## config.mk

```make
export PLATFORM = ihp-sg13g2
export DESIGN_NAME = ik_swift_avalon_bridge
export DESIGN_NICKNAME = d
export VERILOG_FILES = /design/src/rtl/ik_swift_pkg.sv /design/src/rtl/ik_swift_word_bank.sv /design/src/rtl/ik_swift_avalon_bridge.sv
export SDC_FILE = /design/constraint.sdc
export NUM_CORES = 1
export LEC_CHECK = 0
export BUFFER_PORTS_ARGS = -buffer_cell sg13g2_buf_2
export CORE_MARGIN = 35
export CORE_UTILIZATION = 30
export DETAILED_ROUTE_END_ITERATION = 16
export SETUP_SLACK_MARGIN = 0.05
export SYNTH_ARGS = -nofsm -noshare
export SYNTH_HDL_FRONTEND = slang
export SYNTH_SLANG_ARGS = --single-unit
```

## constraint.sdc

```tcl
create_clock -name clk -period 4.76 [get_ports clk]
set_clock_uncertainty 0.15 [all_clocks]
set_input_delay 0.238 -clock clk [delete_from_list [all_inputs] [get_ports clk]]
set_output_delay 0.238 -clock clk [all_outputs]
set_load 0.02 [all_outputs]
```

## src/rtl/ik_swift_pkg.sv

```systemverilog
// Shared constants and types for the ik_swift Avalon-MM bridge.
package ik_swift_pkg;

    // Core fixed-point word width; bits above 31 travel in the hi register word.
    localparam int DATA_W = 36;

    // Word addresses on the Avalon-MM slave port.
    localparam logic [6:0] ADDR_CTRL     = 7'h00;
    localparam logic [6:0] ADDR_STATUS   = 7'h01;
    localparam logic [6:0] ADDR_CYCLES   = 7'h02;
    localparam logic [6:0] ADDR_IN_BASE  = 7'h10;
    localparam logic [6:0] ADDR_OUT_BASE = 7'h40;

    // CTRL write bits.
    localparam int CTRL_START  = 0;
    localparam int CTRL_CLR    = 1;
    localparam int CTRL_IRQ_EN = 2;

    // STATUS read bits.
    localparam int ST_BUSY = 0;
    localparam int ST_DONE = 1;
    localparam int ST_ERR  = 2;
    localparam int ST_WERR = 3;

    typedef enum logic [1:0] {
        IDLE   = 2'd0,
        LAUNCH = 2'd1,
        RUN    = 2'd2
    } bridge_state_t;

    // True when addr falls inside a lo/hi pair region of 'words' entries starting at base.
    function automatic logic in_region(input logic [6:0] addr, input logic [6:0] base,
                                       input int words);
        return (int'(addr) >= int'(base)) && (int'(addr) < int'(base) + 2 * words);
    endfunction

endpackage

```

## src/rtl/ik_swift_word_bank.sv

```systemverilog
// N-word register bank: 32-bit lo / narrow hi writes, per-word parallel load,
// and a lo/hi read mux that sign-extends the hi part to 32 bits.
module ik_swift_word_bank #(
    parameter int N      = 12,
    parameter int DATA_W = 36,
    localparam int IDX_W = (N > 1) ? $clog2(N) : 1
) (
    input  logic                  clk,
    input  logic                  rst_n,
    input  logic                  wr_en,
    input  logic                  wr_hi,
    input  logic [IDX_W-1:0]      wr_idx,
    input  logic [31:0]           wr_data,
    input  logic [N-1:0]          load_en,
    input  logic [N*DATA_W-1:0]   load_data,
    input  logic [IDX_W-1:0]      rd_idx,
    input  logic                  rd_hi,
    output logic [31:0]           rd_data,
    output logic [N*DATA_W-1:0]   words
);

    logic [DATA_W-1:0] mem [N];
    logic [DATA_W-1:0] rd_word;

    // Word storage: a parallel load takes priority over a bus write to the same word.
    always_ff @(posedge clk or negedge rst_n) begin
        if (!rst_n) begin
            for (int i = 0; i < N; i++) begin
                mem[i] <= '0;
            end
        end else begin
            for (int i = 0; i < N; i++) begin
                if (load_en[i]) begin
                    mem[i] <= load_data[i*DATA_W +: DATA_W];
                end else if (wr_en && (int'(wr_idx) == i)) begin
                    if (wr_hi) begin
                        mem[i][DATA_W-1:32] <= wr_data[DATA_W-33:0];
                    end else begin
                        mem[i][31:0] <= wr_data;
                    end
                end
            end
        end
    end

    // Read mux: out-of-range indices read as zero; hi reads are sign-extended.
    always_comb begin
        rd_word = '0;
        rd_data = '0;
        if (int'(rd_idx) < N) begin
            rd_word = mem[rd_idx];
        end
        if (rd_hi) begin
            rd_data = {{(64-DATA_W){rd_word[DATA_W-1]}}, rd_word[DATA_W-1:32]};
        end else begin
            rd_data = rd_word[31:0];
        end
    end

    // Flat view of all words for the core side.
    for (genvar g = 0; g < N; g++) begin : g_words
        assign words[g*DATA_W +: DATA_W] = mem[g];
    end

endmodule

```

## src/rtl/ik_swift_avalon_bridge.sv

```systemverilog
// Avalon-MM slave that loads ik_swift inputs, launches a run, times it and
// latches the results for readback, with timeout and level interrupt.
module ik_swift_avalon_bridge
    import ik_swift_pkg::*;
#(
    parameter int DATA_W    = 36,
    parameter int IN_WORDS  = 12,
    parameter int OUT_WORDS = 6,
    parameter int TIMEOUT   = 4096,
    parameter int CNT_W     = 16
) (
    input  logic                          clk,
    input  logic                          rst_n,
    input  logic [6:0]                    address,
    input  logic                          chipselect,
    input  logic                          write,
    input  logic [31:0]                   writedata,
    input  logic                          read,
    output logic [31:0]                   readdata,
    output logic                          irq,
    output logic                          core_start,
    output logic [IN_WORDS*DATA_W-1:0]    core_in,
    input  logic                          core_done,
    input  logic [OUT_WORDS*DATA_W-1:0]   core_out
);

    localparam int IN_IDX_W  = (IN_WORDS > 1) ? $clog2(IN_WORDS) : 1;
    localparam int OUT_IDX_W = (OUT_WORDS > 1) ? $clog2(OUT_WORDS) : 1;

    // Valid/ready contract: this slave is always ready. A bus cycle is valid when
    // chipselect is high together with exactly one of write/read; a read returns
    // data on readdata one clock later, and there is no waitrequest.
    logic wr_cyc;
    logic rd_cyc;
    assign wr_cyc = chipselect & write;
    assign rd_cyc = chipselect & read;

    bridge_state_t          state_q, state_d;
    logic [CNT_W-1:0]       cnt_q;
    logic [CNT_W-1:0]       cycles_q;
    logic                   done_q, err_q, werr_q, irq_en_q;
    logic                   busy;
    logic                   done_evt, tmo_evt;

    // Address decode.
    logic                   ctrl_wr, start_wr, clr_wr;
    logic                   in_hit, out_hit;
    logic [6:0]             in_off, out_off;
    logic [IN_IDX_W-1:0]    in_idx;
    logic [OUT_IDX_W-1:0]   out_idx;
    logic                   in_wr;

    assign ctrl_wr  = wr_cyc && (address == ADDR_CTRL);
    assign start_wr = ctrl_wr && writedata[CTRL_START];
    assign clr_wr   = ctrl_wr && writedata[CTRL_CLR];
    assign in_hit   = in_region(address, ADDR_IN_BASE, IN_WORDS);
    assign out_hit  = in_region(address, ADDR_OUT_BASE, OUT_WORDS);
    assign in_off   = address - ADDR_IN_BASE;
    assign out_off  = address - ADDR_OUT_BASE;
    assign in_idx   = IN_IDX_W'(in_off >> 1);
    assign out_idx  = OUT_IDX_W'(out_off >> 1);
    assign in_wr    = wr_cyc && in_hit;

    assign busy       = (state_q != IDLE);
    assign core_start = (state_q == LAUNCH);
    assign irq        = (done_q | err_q) & irq_en_q;

    // Input registers feed the core continuously; bus writes are dropped while busy.
    logic [31:0] in_rd;
    logic [31:0] out_rd;
    logic [OUT_WORDS*DATA_W-1:0] out_words_unused;

    ik_swift_word_bank #(.N(IN_WORDS), .DATA_W(DATA_W)) u_in_bank (
        .clk       (clk),
        .rst_n     (rst_n),
        .wr_en     (in_wr && !busy),
        .wr_hi     (in_off[0]),
        .wr_idx    (in_idx),
        .wr_data   (writedata),
        .load_en   ('0),
        .load_data ('0),
        .rd_idx    (in_idx),
        .rd_hi     (in_off[0]),
        .rd_data   (in_rd),
        .words     (core_in)
    );

    // Result registers load all words together on a completed run.
    ik_swift_word_bank #(.N(OUT_WORDS), .DATA_W(DATA_W)) u_out_bank (
        .clk       (clk),
        .rst_n     (rst_n),
        .wr_en     (1'b0),
        .wr_hi     (1'b0),
        .wr_idx    ('0),
        .wr_data   ('0),
        .load_en   ({OUT_WORDS{done_evt}}),
        .load_data (core_out),
        .rd_idx    (out_idx),
        .rd_hi     (out_off[0]),
        .rd_data   (out_rd),
        .words     (out_words_unused)
    );

    // FSM state register.
    always_ff @(posedge clk or negedge rst_n) begin
        if (!rst_n) begin
            state_q <= IDLE;
        end else begin
            state_q <= state_d;
        end
    end

    // FSM next state and run-completion events; done beats a coincident timeout.
    always_comb begin
        state_d  = state_q;
        done_evt = 1'b0;
        tmo_evt  = 1'b0;
        case (state_q)
            IDLE: begin
                if (start_wr) begin
                    state_d = LAUNCH;
                end
            end
            LAUNCH: begin
                state_d = RUN;
            end
            RUN: begin
                if (core_done) begin
                    done_evt = 1'b1;
                    state_d  = IDLE;
                end else if (cnt_q == CNT_W'(TIMEOUT - 1)) begin
                    tmo_evt = 1'b1;
                    state_d = IDLE;
                end
            end
            default: begin
                state_d = IDLE;
            end
        endcase
    end

    // Run counter counts cycles since core_start (zero in the LAUNCH cycle); status flags.
    always_ff @(posedge clk or negedge rst_n) begin
        if (!rst_n) begin
            cnt_q    <= '0;
            cycles_q <= '0;
            done_q   <= 1'b0;
            err_q    <= 1'b0;
            werr_q   <= 1'b0;
        end else begin
            if (state_q == IDLE && start_wr) begin
                cnt_q <= '0;
            end else if (busy) begin
                cnt_q <= cnt_q + 1'b1;
            end
            if (clr_wr) begin
                done_q <= 1'b0;
                err_q  <= 1'b0;
                werr_q <= 1'b0;
            end
            if (state_q == IDLE && start_wr) begin
                done_q <= 1'b0;
                err_q  <= 1'b0;
            end
            if (done_evt) begin
                done_q   <= 1'b1;
                cycles_q <= cnt_q;
            end
            if (tmo_evt) begin
                err_q <= 1'b1;
            end
            if (in_wr && busy) begin
                werr_q <= 1'b1;
            end
        end
    end

    // IRQ enable is rewritten by every CTRL write.
    always_ff @(posedge clk or negedge rst_n) begin
        if (!rst_n) begin
            irq_en_q <= 1'b0;
        end else if (ctrl_wr) begin
            irq_en_q <= writedata[CTRL_IRQ_EN];
        end
    end

    // Registered read data: one-cycle latency, unmapped addresses read zero.
    always_ff @(posedge clk or negedge rst_n) begin
        if (!rst_n) begin
            readdata <= '0;
        end else if (rd_cyc) begin
            if (address == ADDR_CTRL) begin
                readdata <= {29'b0, irq_en_q, 2'b0};
            end else if (address == ADDR_STATUS) begin
                readdata <= {28'b0, werr_q, err_q, done_q, busy};
            end else if (address == ADDR_CYCLES) begin
                readdata <= 32'(cycles_q);
            end else if (in_hit) begin
                readdata <= in_rd;
            end else if (out_hit) begin
                readdata <= out_rd;
            end else begin
                readdata <= '0;
            end
        end
    end

endmodule

```

==> impl_results.md, run 1 <==
- Area grow syn2layout: 26.9%
- DIE HEIGHT: 519 um
- Largest net degree at the start of global routing: 17
- Crit path max fanout: 8
- Setup bufs post-CTS: 0
- Crit. End Element: flop
- Clock Latency Late Sink: 360 ps
- Critical path class: in2reg
- R2R Path End: u_in_bank.words[100]
- Ratio of cells with drive above 1 in the final layout: 0.240
- Via-per-instance ratio: 6.83
- Seq cells post-synth: 718
- R2R depth: 5
- Syn_nets: 2616
- Pre-antenna DRT Iters: 4
- DP HPWL: 160000 um
- Status: finished with violations
- CTS tree: built
- Final worst slack: 1460 ps
- Routed wire length: 200000 um
- Die ar.: 269000 um^2
- Arr. time, crit path: 3370 ps
- Max-Slew Margin vs Limit: 0.504
- Post-route antenna net violation count: 0
- RSZ-0062 raised after global routing: no
- Tmin final: 3300 ps
- Leak: 8230 nW
- TAP cells: 0
- Maxcap violations: 0
- Row count: 117
- Setup crit start: chipselect
- Worst hold stages: 2
- IO Pins: 727
- Inserted Clock Buffers: 107
- NumNets Final: 3837
- WL/cell: 55.9 um
- N_diodes: 0
- Reg-to-reg slack, setup: 1670 ps
- Startpoint Class: input port
- Final TNS setup: 0 ps
- Failing checks: fanout limit
- # clock sinks: 718
- Core area: 198000 um^2
- # DRC: 0
- Reg clk slew, reported paths: 30 ps
- Synthesized area: 60400 um^2
- Crit-path slowest cell: nor3_1
- Placer Congestion: 0.600
- Clock tree buffer depth: 3
- Setup violations, final: 0
- Required @ worst endpoint: 4840 ps
- Pre-CTS WS: 1560 ps
- Distinct cells, synth: 34
- Maximum vdd ir drop: 3010 uV
- Initial antenna violation count: 3
- Clock tree root buffer cell: buf_16
- Ys flop type: dfrbpq_1
- Ys Warns: 1
- Worst Hold Class: reg2reg
- Crit-path cells: dlygate4sd3_1 -> buf_2 -> and2_1 -> nor2b_1 -> nand4_1 -> nor3_1 -> buf_1 -> mux2_1
- RR Startpoint: state_q[1]
- Hold Violations, Final: 0
- Register area share after synthesis: 0.583
- Slew @ Worst Pin: 1240 ps
- H-Tree Depth: 4
- Worst Hold Path EP: werr_q
- Overall routing resource usage: 0.0927
- First-pass GRT wire length: 269000 um
- Hold Crit Start: werr_q
- IO buf count: 726
- Syn avg cell area: 25.6 um^2
- Die Wd: 519 um
- Initial Util: 0.304
- Post-Synthesis Cells: 2355
- Starting DRC count in detailed routing: 1243
- Period utilization: 0.692
- Vias in the first global route: 26.7k
- Grt ovf: 0
- Max Freq: 0.303 GHz
- Fill count: 11.6k
- Commonest cells after routing, fill and taps aside: mux2_1 (746), buf_2 (728), dfrbpq_1 (718), buf_1 (370), dlygate4sd3_1 (253)
- Via count: 24.5k
- Max-fanout violation count: 1
- CP peak stage delay: 1090 ps
- Power per cell area: 197 nW/um^2
- Most common cell after layout, fill and taps aside: mux2_1
- Max-slew violation count: 0
[synthesized netlist by cell type, types with 10 or more instances]
library cell	count	share of area
nor3_1	16	0.0024
buf_8	13	0.0051
nand3_1	56	0.0084
nand2_1	46	0.0055
buf_4	33	0.0079
mux2_1	746	0.22
nand2b_1	15	0.0023
a221oi_1	26	0.0063
nor2_1	115	0.014
buf_1	126	0.015
inv_1	23	0.0021
buf_2	68	0.010
dfrbpq_1	718	0.58
o21ai_1	41	0.0062
mux4_1	115	0.073
a21oi_1	43	0.0065
nor2b_1	10	0.0015
a22oi_1	74	0.013
a21o_1	16	0.0034
nor4_1	11	0.0020
[stage by stage]
stage	cell area [um^2]	total power, W	instances	util	hold slack, ps
finish	76600	0.0151	3581	0.386	135
global route	76600	0.0154	3581	0.386	65.8
CTS	76600	0.0151	3580	0.386	4.82
detailed placement	67400	0.00970	3214	0.340	128
global placement	67400	0.00970	3214	0.340	122
floorplan	60400	0.00915	2355	-	111
[report_power, final]
part	internal [W]	switching (W)
clock	0.00345	0.00188
combinational	0.000553	0.000595
sequential	0.00848	0.000139
total	0.0125	0.00261
[worst max path at each step]
stage	end	slack [ps]	cells past startpoint
detailed placement	u_in_bank.words[101]	1560	7
floorplan	u_in_bank.words[111]	3060	13
CTS	u_in_bank.words[100]	1770	5
global placement	u_in_bank.words[102]	1550	7
finish	u_in_bank.words[100]	1460	8
global route	u_in_bank.words[100]	1420	8
[layout make-up]
type,instances,area [um^2],share of cell area
repair buffers,1352,13400,0.175
flip-flops and latches,718,35200,0.459
clock inverters,1,7.26,0.0000947
clock buffers,113,5130,0.0669
multi-input cells,1373,22700,0.297
inverters,24,132,0.00173
[flip-flops by register name, summed over array words and instances (netlist names)]
signal / count
done_q: 1
readdata: 32
state_q: 2
irq_en_q: 1
cnt_q: 16
err_q: 1
u_out_bank.words: 216
u_in_bank.words: 432
cycles_q: 16
werr_q: 1
[routing by layer]
| layer | global-route usage | routed length, um | up-vias |
|---|---|---|---|
| Metal1 | - | - | 11800 |
| Metal2 | 0.204 | 96900 | 12300 |
| Metal3 | 0.167 | 99100 | 439 |
| Metal4 | 0.00271 | 4110 | 4 |
| Metal5 | 0.000509 | 282 | - |
[worst max-delay path: cells and delay by family]
| kind | cells | cell delay (ps) |
|---|---|---|
| AND/OR/NAND/NOR | 4 | 1960 |
| buffers and inverters | 3 | 940 |
| multiplexers | 1 | 230 |
[cell families after synthesis]
| kind of cell | synth area share |
|---|---|
| compound gates | 0.0355 |
| buf+inv | 0.0406 |
| flops | 0.583 |
| mux | 0.297 |
| simple gates | 0.0440 |
[what timing repair did]
action / in CTS / in global routing
gates resized for setup: 0 / 0
hold buffers: 252 / 1
hold endpoints to repair: 396 / 2
(Power assumes the default switching activity.)
==> inputs of run 2 (changes only) <==
clock period = 3.3 ns   (was 4.76 ns; I/O delays follow)
==> run 2 against run 1 <==
  * The flow still finishes with violations (fanout limit)
  * Combinational power rose by 45%
  * Power rose by 44%
  * Routed wire length barely moved
  * Non-clock buffer count rose by 24
  * Final area rose by 0.34%
  * Largest cell class unchanged
==> impl_results.md, run 2 (same netlist as run 1, synthesis figures left out) <==
- DP HPWL: 160000 um
- Arr. time, crit path: 2620 ps
- Required @ worst endpoint: 3380 ps
- Final cell count without fillers: 3605
- Largest net degree at the start of global routing: 17
- Starting DRC count in detailed routing: 1390
- Slew @ Worst Pin: 945 ps
- Period utilization: 0.772
- Combinational Power Share: 0.076
- First-pass GRT wire length: 267000 um
- Switch share: 0.174
- IO Pins: 727
- Worst hold slack: 123 ps
- Leak: 8220 nW
- Clock tree root buffer cell: buf_16
- Critical path class: reg2reg
- Ratio of cells with drive above 1 in the final layout: 0.244
- Initial Util: 0.304
- Pre-antenna DRT Iters: 5
- Crit-path slowest cell: nor2_1
- Failing checks: fanout limit
- Total power: 0.0218 W
- CP peak stage delay: 820 ps
- Crit. End Element: flop
- Hold Violations, Final: 0
- Routing usage on Metal4: 0.00352
- Initial antenna violation count: 4
- Max Freq: 0.392 GHz
- Share of power burned in registers: 0.570
- Clock Latency Late Sink: 370 ps
- Reg-to-reg slack, setup: 750 ps
- Setup violations, final: 0
- N_diodes: 0
- GR peak layer: Metal2
- Worst Hold Class: in2reg
- Vias in the first global route: 26.6k
- Most common cell after layout, fill and taps aside: buf_2
- Grt ovf: 0
- RSZ-0062 raised after global routing: no
- Power per cell area: 284 nW/um^2
- Metal2 Usage GRT: 0.204
- DIE HEIGHT: 519 um
- Maxcap violations: 0
- IO buf count: 726
- Post_cts resized: 0
- Core area: 198000 um^2
- Inserted Clock Buffers: 107
- Metal3 Use GR: 0.165
- Tmin final: 2550 ps
- WL/cell: 55.5 um
- Die ar.: 269000 um^2
- Reg clk slew, reported paths: 20 ps
- NumNets Final: 3861
- CTS tree: built
- Crit-path cells: nor2_1 -> buf_1 -> nand4_1 -> nor2_1 -> buf_4 -> mux2_1
- Clock tree buffer depth: 3
- Overall routing resource usage: 0.0923
- Post-route antenna net violation count: 0
- Net switching power: 0.00379 W
- Routed wire length: 200000 um
- # DRC: 0
- Startpoint Class: flop
- Most frequent CP cell: nor2_1
- Final TNS setup: 0 ps
- Die Wd: 519 um
- TAP cells: 0
- Placer Congestion: 0.599
- Max-slew violation count: 0
- H-Tree Depth: 4
- Via count: 24.5k
- Power share of the clock group: 0.354
- Row count: 117
- Maximum vdd ir drop: 6890 uV
- Max reg flops: 432
- Area grow syn2layout: 27.3%
- Max-Slew Margin vs Limit: 0.623
- Via-per-instance ratio: 6.78
- Crit path max fanout: 8
- Max-fanout violation count: 1
- Status: finished with violations
- # clock sinks: 718
- Commonest cells after routing, fill and taps aside: buf_2 (747), mux2_1 (746), dfrbpq_1 (718), buf_1 (370), dlygate4sd3_1 (255)
- Int Pwr: 0.0180 W
- Fin util: 0.388
- Placed cells: 3236
-- run 2: cell count changes in the layout (fill, tap and decap cells not counted) --
cell,before,now
buf_2,728,747
buf_4,1,3
dlygate4sd3_1,253,255
buf_8,0,1
-- run 2: per-stage QoR --
| stage | setup WS (ps) | area [um^2] |
|---|---|---|
| detailed placement | 654 | 67600 |
| finish | 751 | 76900 |
| global route | 598 | 76900 |
| CTS | 744 | 76900 |
| floorplan | 1670 | 60400 |
| global placement | 666 | 67600 |
-- run 2: timing repair --
| item | CTS | global route |
|---|---|---|
| hold endpoints to repair | 467 | 0 |
| setup buffers | 0 | 0 |
| hold buffers | 255 | 0 |
-- run 2: worst max-delay path: cells and delay by family, from the launching register on --
family / cells / cell delay [ps]
and+or+nand+nor: 3 / 1300
buffers and inverters: 2 / 590
DFF: 1 / 190
muxes: 1 / 190
-- run 2: power by group through the flow --
stage | clock (W) | sequential [W] | combinational [W]
finish | 0.00771 | 0.0124 | 0.00167
global route | 0.00801 | 0.0125 | 0.00178
CTS | 0.00769 | 0.0124 | 0.00167
detailed placement | 0 | 0.0125 | 0.00147
global placement | 0 | 0.0125 | 0.00146
floorplan | 0 | 0.0126 | 0.000610
-- run 2: cell type report --
cell class	count	area, um^2
Multi-Input combinational cell	1373	22700
Clock buffer	113	5130
Inverter	24	132
Sequential cell	718	35200
Timing Repair Buffer	1376	13700
Clock inverter	1	7.26
Fill cell	11600	121000
-- run 2: per-layer routing --
metal / up-vias / routed length (um)
Metal4: 10 / 4480
Metal3: 456 / 98100
Metal1: 11800 / -
Metal5: - / 321
Metal2: 12200 / 97200
-- run 2: worst paths after layout --
kind,startpoint,cells past startpoint,end
min in group asynchronous,rst_n,2,u_in_bank.words[381]
hold / removal,address[0],5,readdata[2]
setup / recovery,state_q[1],6,u_in_bank.words[297]
setup reg to reg,state_q[1],6,u_in_bank.words[297]
max in group asynchronous,rst_n,7,u_out_bank.words[175]
hold reg to reg,readdata[14],2,readdata[14]
==> inputs of run 3 (changes only) <==
clock period = 2.67 ns   (was 3.3 ns; I/O delays follow)
==> run 3 against run 2 <==
  * The flow still finishes with violations (fanout limit)
  * Clock-buffer cell count is the same
  * First-iteration DRC count shrank 8.1%
  * Critical endpoint is now u_in_bank.words[256]
  * Worst hold slack lost 52 ps
  * Combinational power grew 24%
  * Sequential power grew 24%
  * Critical path type is now in2reg
  * Global-route usage is essentially flat
  * Largest cell class unchanged
  * Final area grew 0.33%
==> impl_results.md, run 3 (same netlist as run 1, synthesis figures left out) <==
- Starting DRC count in detailed routing: 1277
- Slew @ Worst Pin: 596 ps
- H-Tree Depth: 4
- Reg-to-reg slack, setup: 480 ps
- Final TNS setup: 0 ps
- Reg clk slew, reported paths: 30 ps
- Die ar.: 269000 um^2
- Critical path class: in2reg
- Worst Hold Class: in2reg
- NumNets Final: 3873
- Inserted Clock Buffers: 107
- Status: finished with violations
- Crit path max fanout: 7
- Setup violations, final: 0
- Post-route antenna net violation count: 0
- CTS tree: built
- # clock sinks: 718
- Fill count: 11.6k
- Initial Util: 0.304
- Critical Path End: u_in_bank.words[256]
- Largest net degree at the start of global routing: 17
- IO Pins: 727
- Max-Slew Margin vs Limit: 0.762
- DIE HEIGHT: 519 um
- Startpoint Class: input port
- DP HPWL: 159000 um
- Placer Congestion: 0.598
- IO buf count: 726
- Vias in the first global route: 27.1k
- First-pass GRT wire length: 268000 um
- Pre-CTS WS: 161 ps
- Final worst slack: 353 ps
- Setup bufs post-CTS: 0
- Required @ worst endpoint: 2750 ps
- Routed wire length: 199000 um
- Via-per-instance ratio: 6.72
- Die Wd: 519 um
- Core area: 198000 um^2
- R2R depth: 7
- Area grow syn2layout: 27.8%
- Max Freq: 0.432 GHz
- Max-fanout violation count: 1
- Hold buffer count at CTS: 256
- R2R Path End: u_in_bank.words[256]
- Fin util: 0.389
- Maximum vdd ir drop: 9380 uV
- Leak: 8210 nW
- Most common cell after layout, fill and taps aside: buf_2
- Maxcap violations: 0
- Power share of the clock group: 0.352
- Row count: 117
- Switch share: 0.172
- TAP cells: 0
- Tmin final: 2320 ps
- Grt ovf: 0
- Hold Violations, Final: 0
- Failing checks: fanout limit
- RR Startpoint: state_q[1]
- Max-slew violation count: 0
- Max reg flops: 432
- Initial antenna violation count: 3
- Via count: 24.3k
- Net switching power: 0.00463 W
- Combinational Power Share: 0.077
- Crit. End Element: flop
- Clock tree root buffer cell: buf_16
- Arr. time, crit path: 2400 ps
- Ratio of cells with drive above 1 in the final layout: 0.253
- Pre-antenna DRT Iters: 5
- # DRC: 0
- Setup crit start: chipselect
- WL/cell: 54.9 um
- Power per cell area: 349 nW/um^2
- Post_cts resized: 0
- Clock tree buffer depth: 3
- Clock Latency Late Sink: 350 ps
- Period utilization: 0.868
- N_diodes: 0
- Int Pwr: 0.0223 W
- Commonest cells after routing, fill and taps aside: buf_2 (775), mux2_1 (746), dfrbpq_1 (718), buf_1 (346), dlygate4sd3_1 (256)
- Share of power burned in registers: 0.571
- RSZ-0062 raised after global routing: no
- Overall routing resource usage: 0.0924
-- run 3: changes by cell type in the layout (fill, tap and decap cells not counted) --
cell           previous run  this run
buf_8                     1         7
buf_1                   370       346
dlygate4sd3_1           255       256
buf_2                   747       775
buf_4                     3         4
-- run 3: layout make-up --
type                    instances  area, um^2  share of cell area
clock buffers                 113        5130              0.0665
flip-flops and latches        718       35200               0.456
inverters                      24         132             0.00172
multi-input cells            1373       22700               0.295
repair buffers               1388       13900               0.181
clock inverters                 1        7.26           0.0000941
-- run 3: worst min path at each step --
| stage | from | end | depth (start not counted) |
|---|---|---|---|
| after CTS | address[3] | werr_q | 5 |
| after floorplan | rst_n | cnt_q[0] | 0 |
| after global routing | address[3] | werr_q | 5 |
| final | address[3] | werr_q | 5 |
| after global placement | werr_q | werr_q | 2 |
| after detailed placement | werr_q | werr_q | 2 |
-- run 3: worst max-delay path, cell delays in order --
cell and delay (ps):
dlygate4sd3_1 350, buf_2 100, and2_1 140, nor2b_1 200
nand4_1 160, buf_2 180, or2_1 230, nor2_2 400
buf_1 290, mux2_1 210
-- run 3: routing by layer --
layer	track usage	vias to the layer above	wire length, um
Metal5	0.000571	-	420
Metal4	0.00395	16	4410
Metal3	0.162	457	96000
Metal2	0.207	12000	97900
Metal1	-	11800	-
-- run 3: power by group through the flow --
| stage | Clock, W | Sequential [W] | Combinational, W |
|---|---|---|---|
| after CTS | 0.00951 | 0.0153 | 0.00208 |
| after global placement | 0 | 0.0155 | 0.00182 |
| after global routing | 0.00991 | 0.0154 | 0.00221 |
| final | 0.00948 | 0.0154 | 0.00207 |
| after floorplan | 0 | 0.0156 | 0.000753 |
| after detailed placement | 0 | 0.0155 | 0.00183 |
-- run 3: metrics by stage --
stage	power (W)	std cells	hold WS (ps)	instance area (um^2)
after detailed placement	0.0173	3247	129	67800
after global placement	0.0173	3247	122	67800
after global routing	0.0275	3617	19.8	77100
after floorplan	0.0163	2355	80.5	60400
final	0.0269	3617	70.7	77100
after CTS	0.0269	3617	0.0502	77100
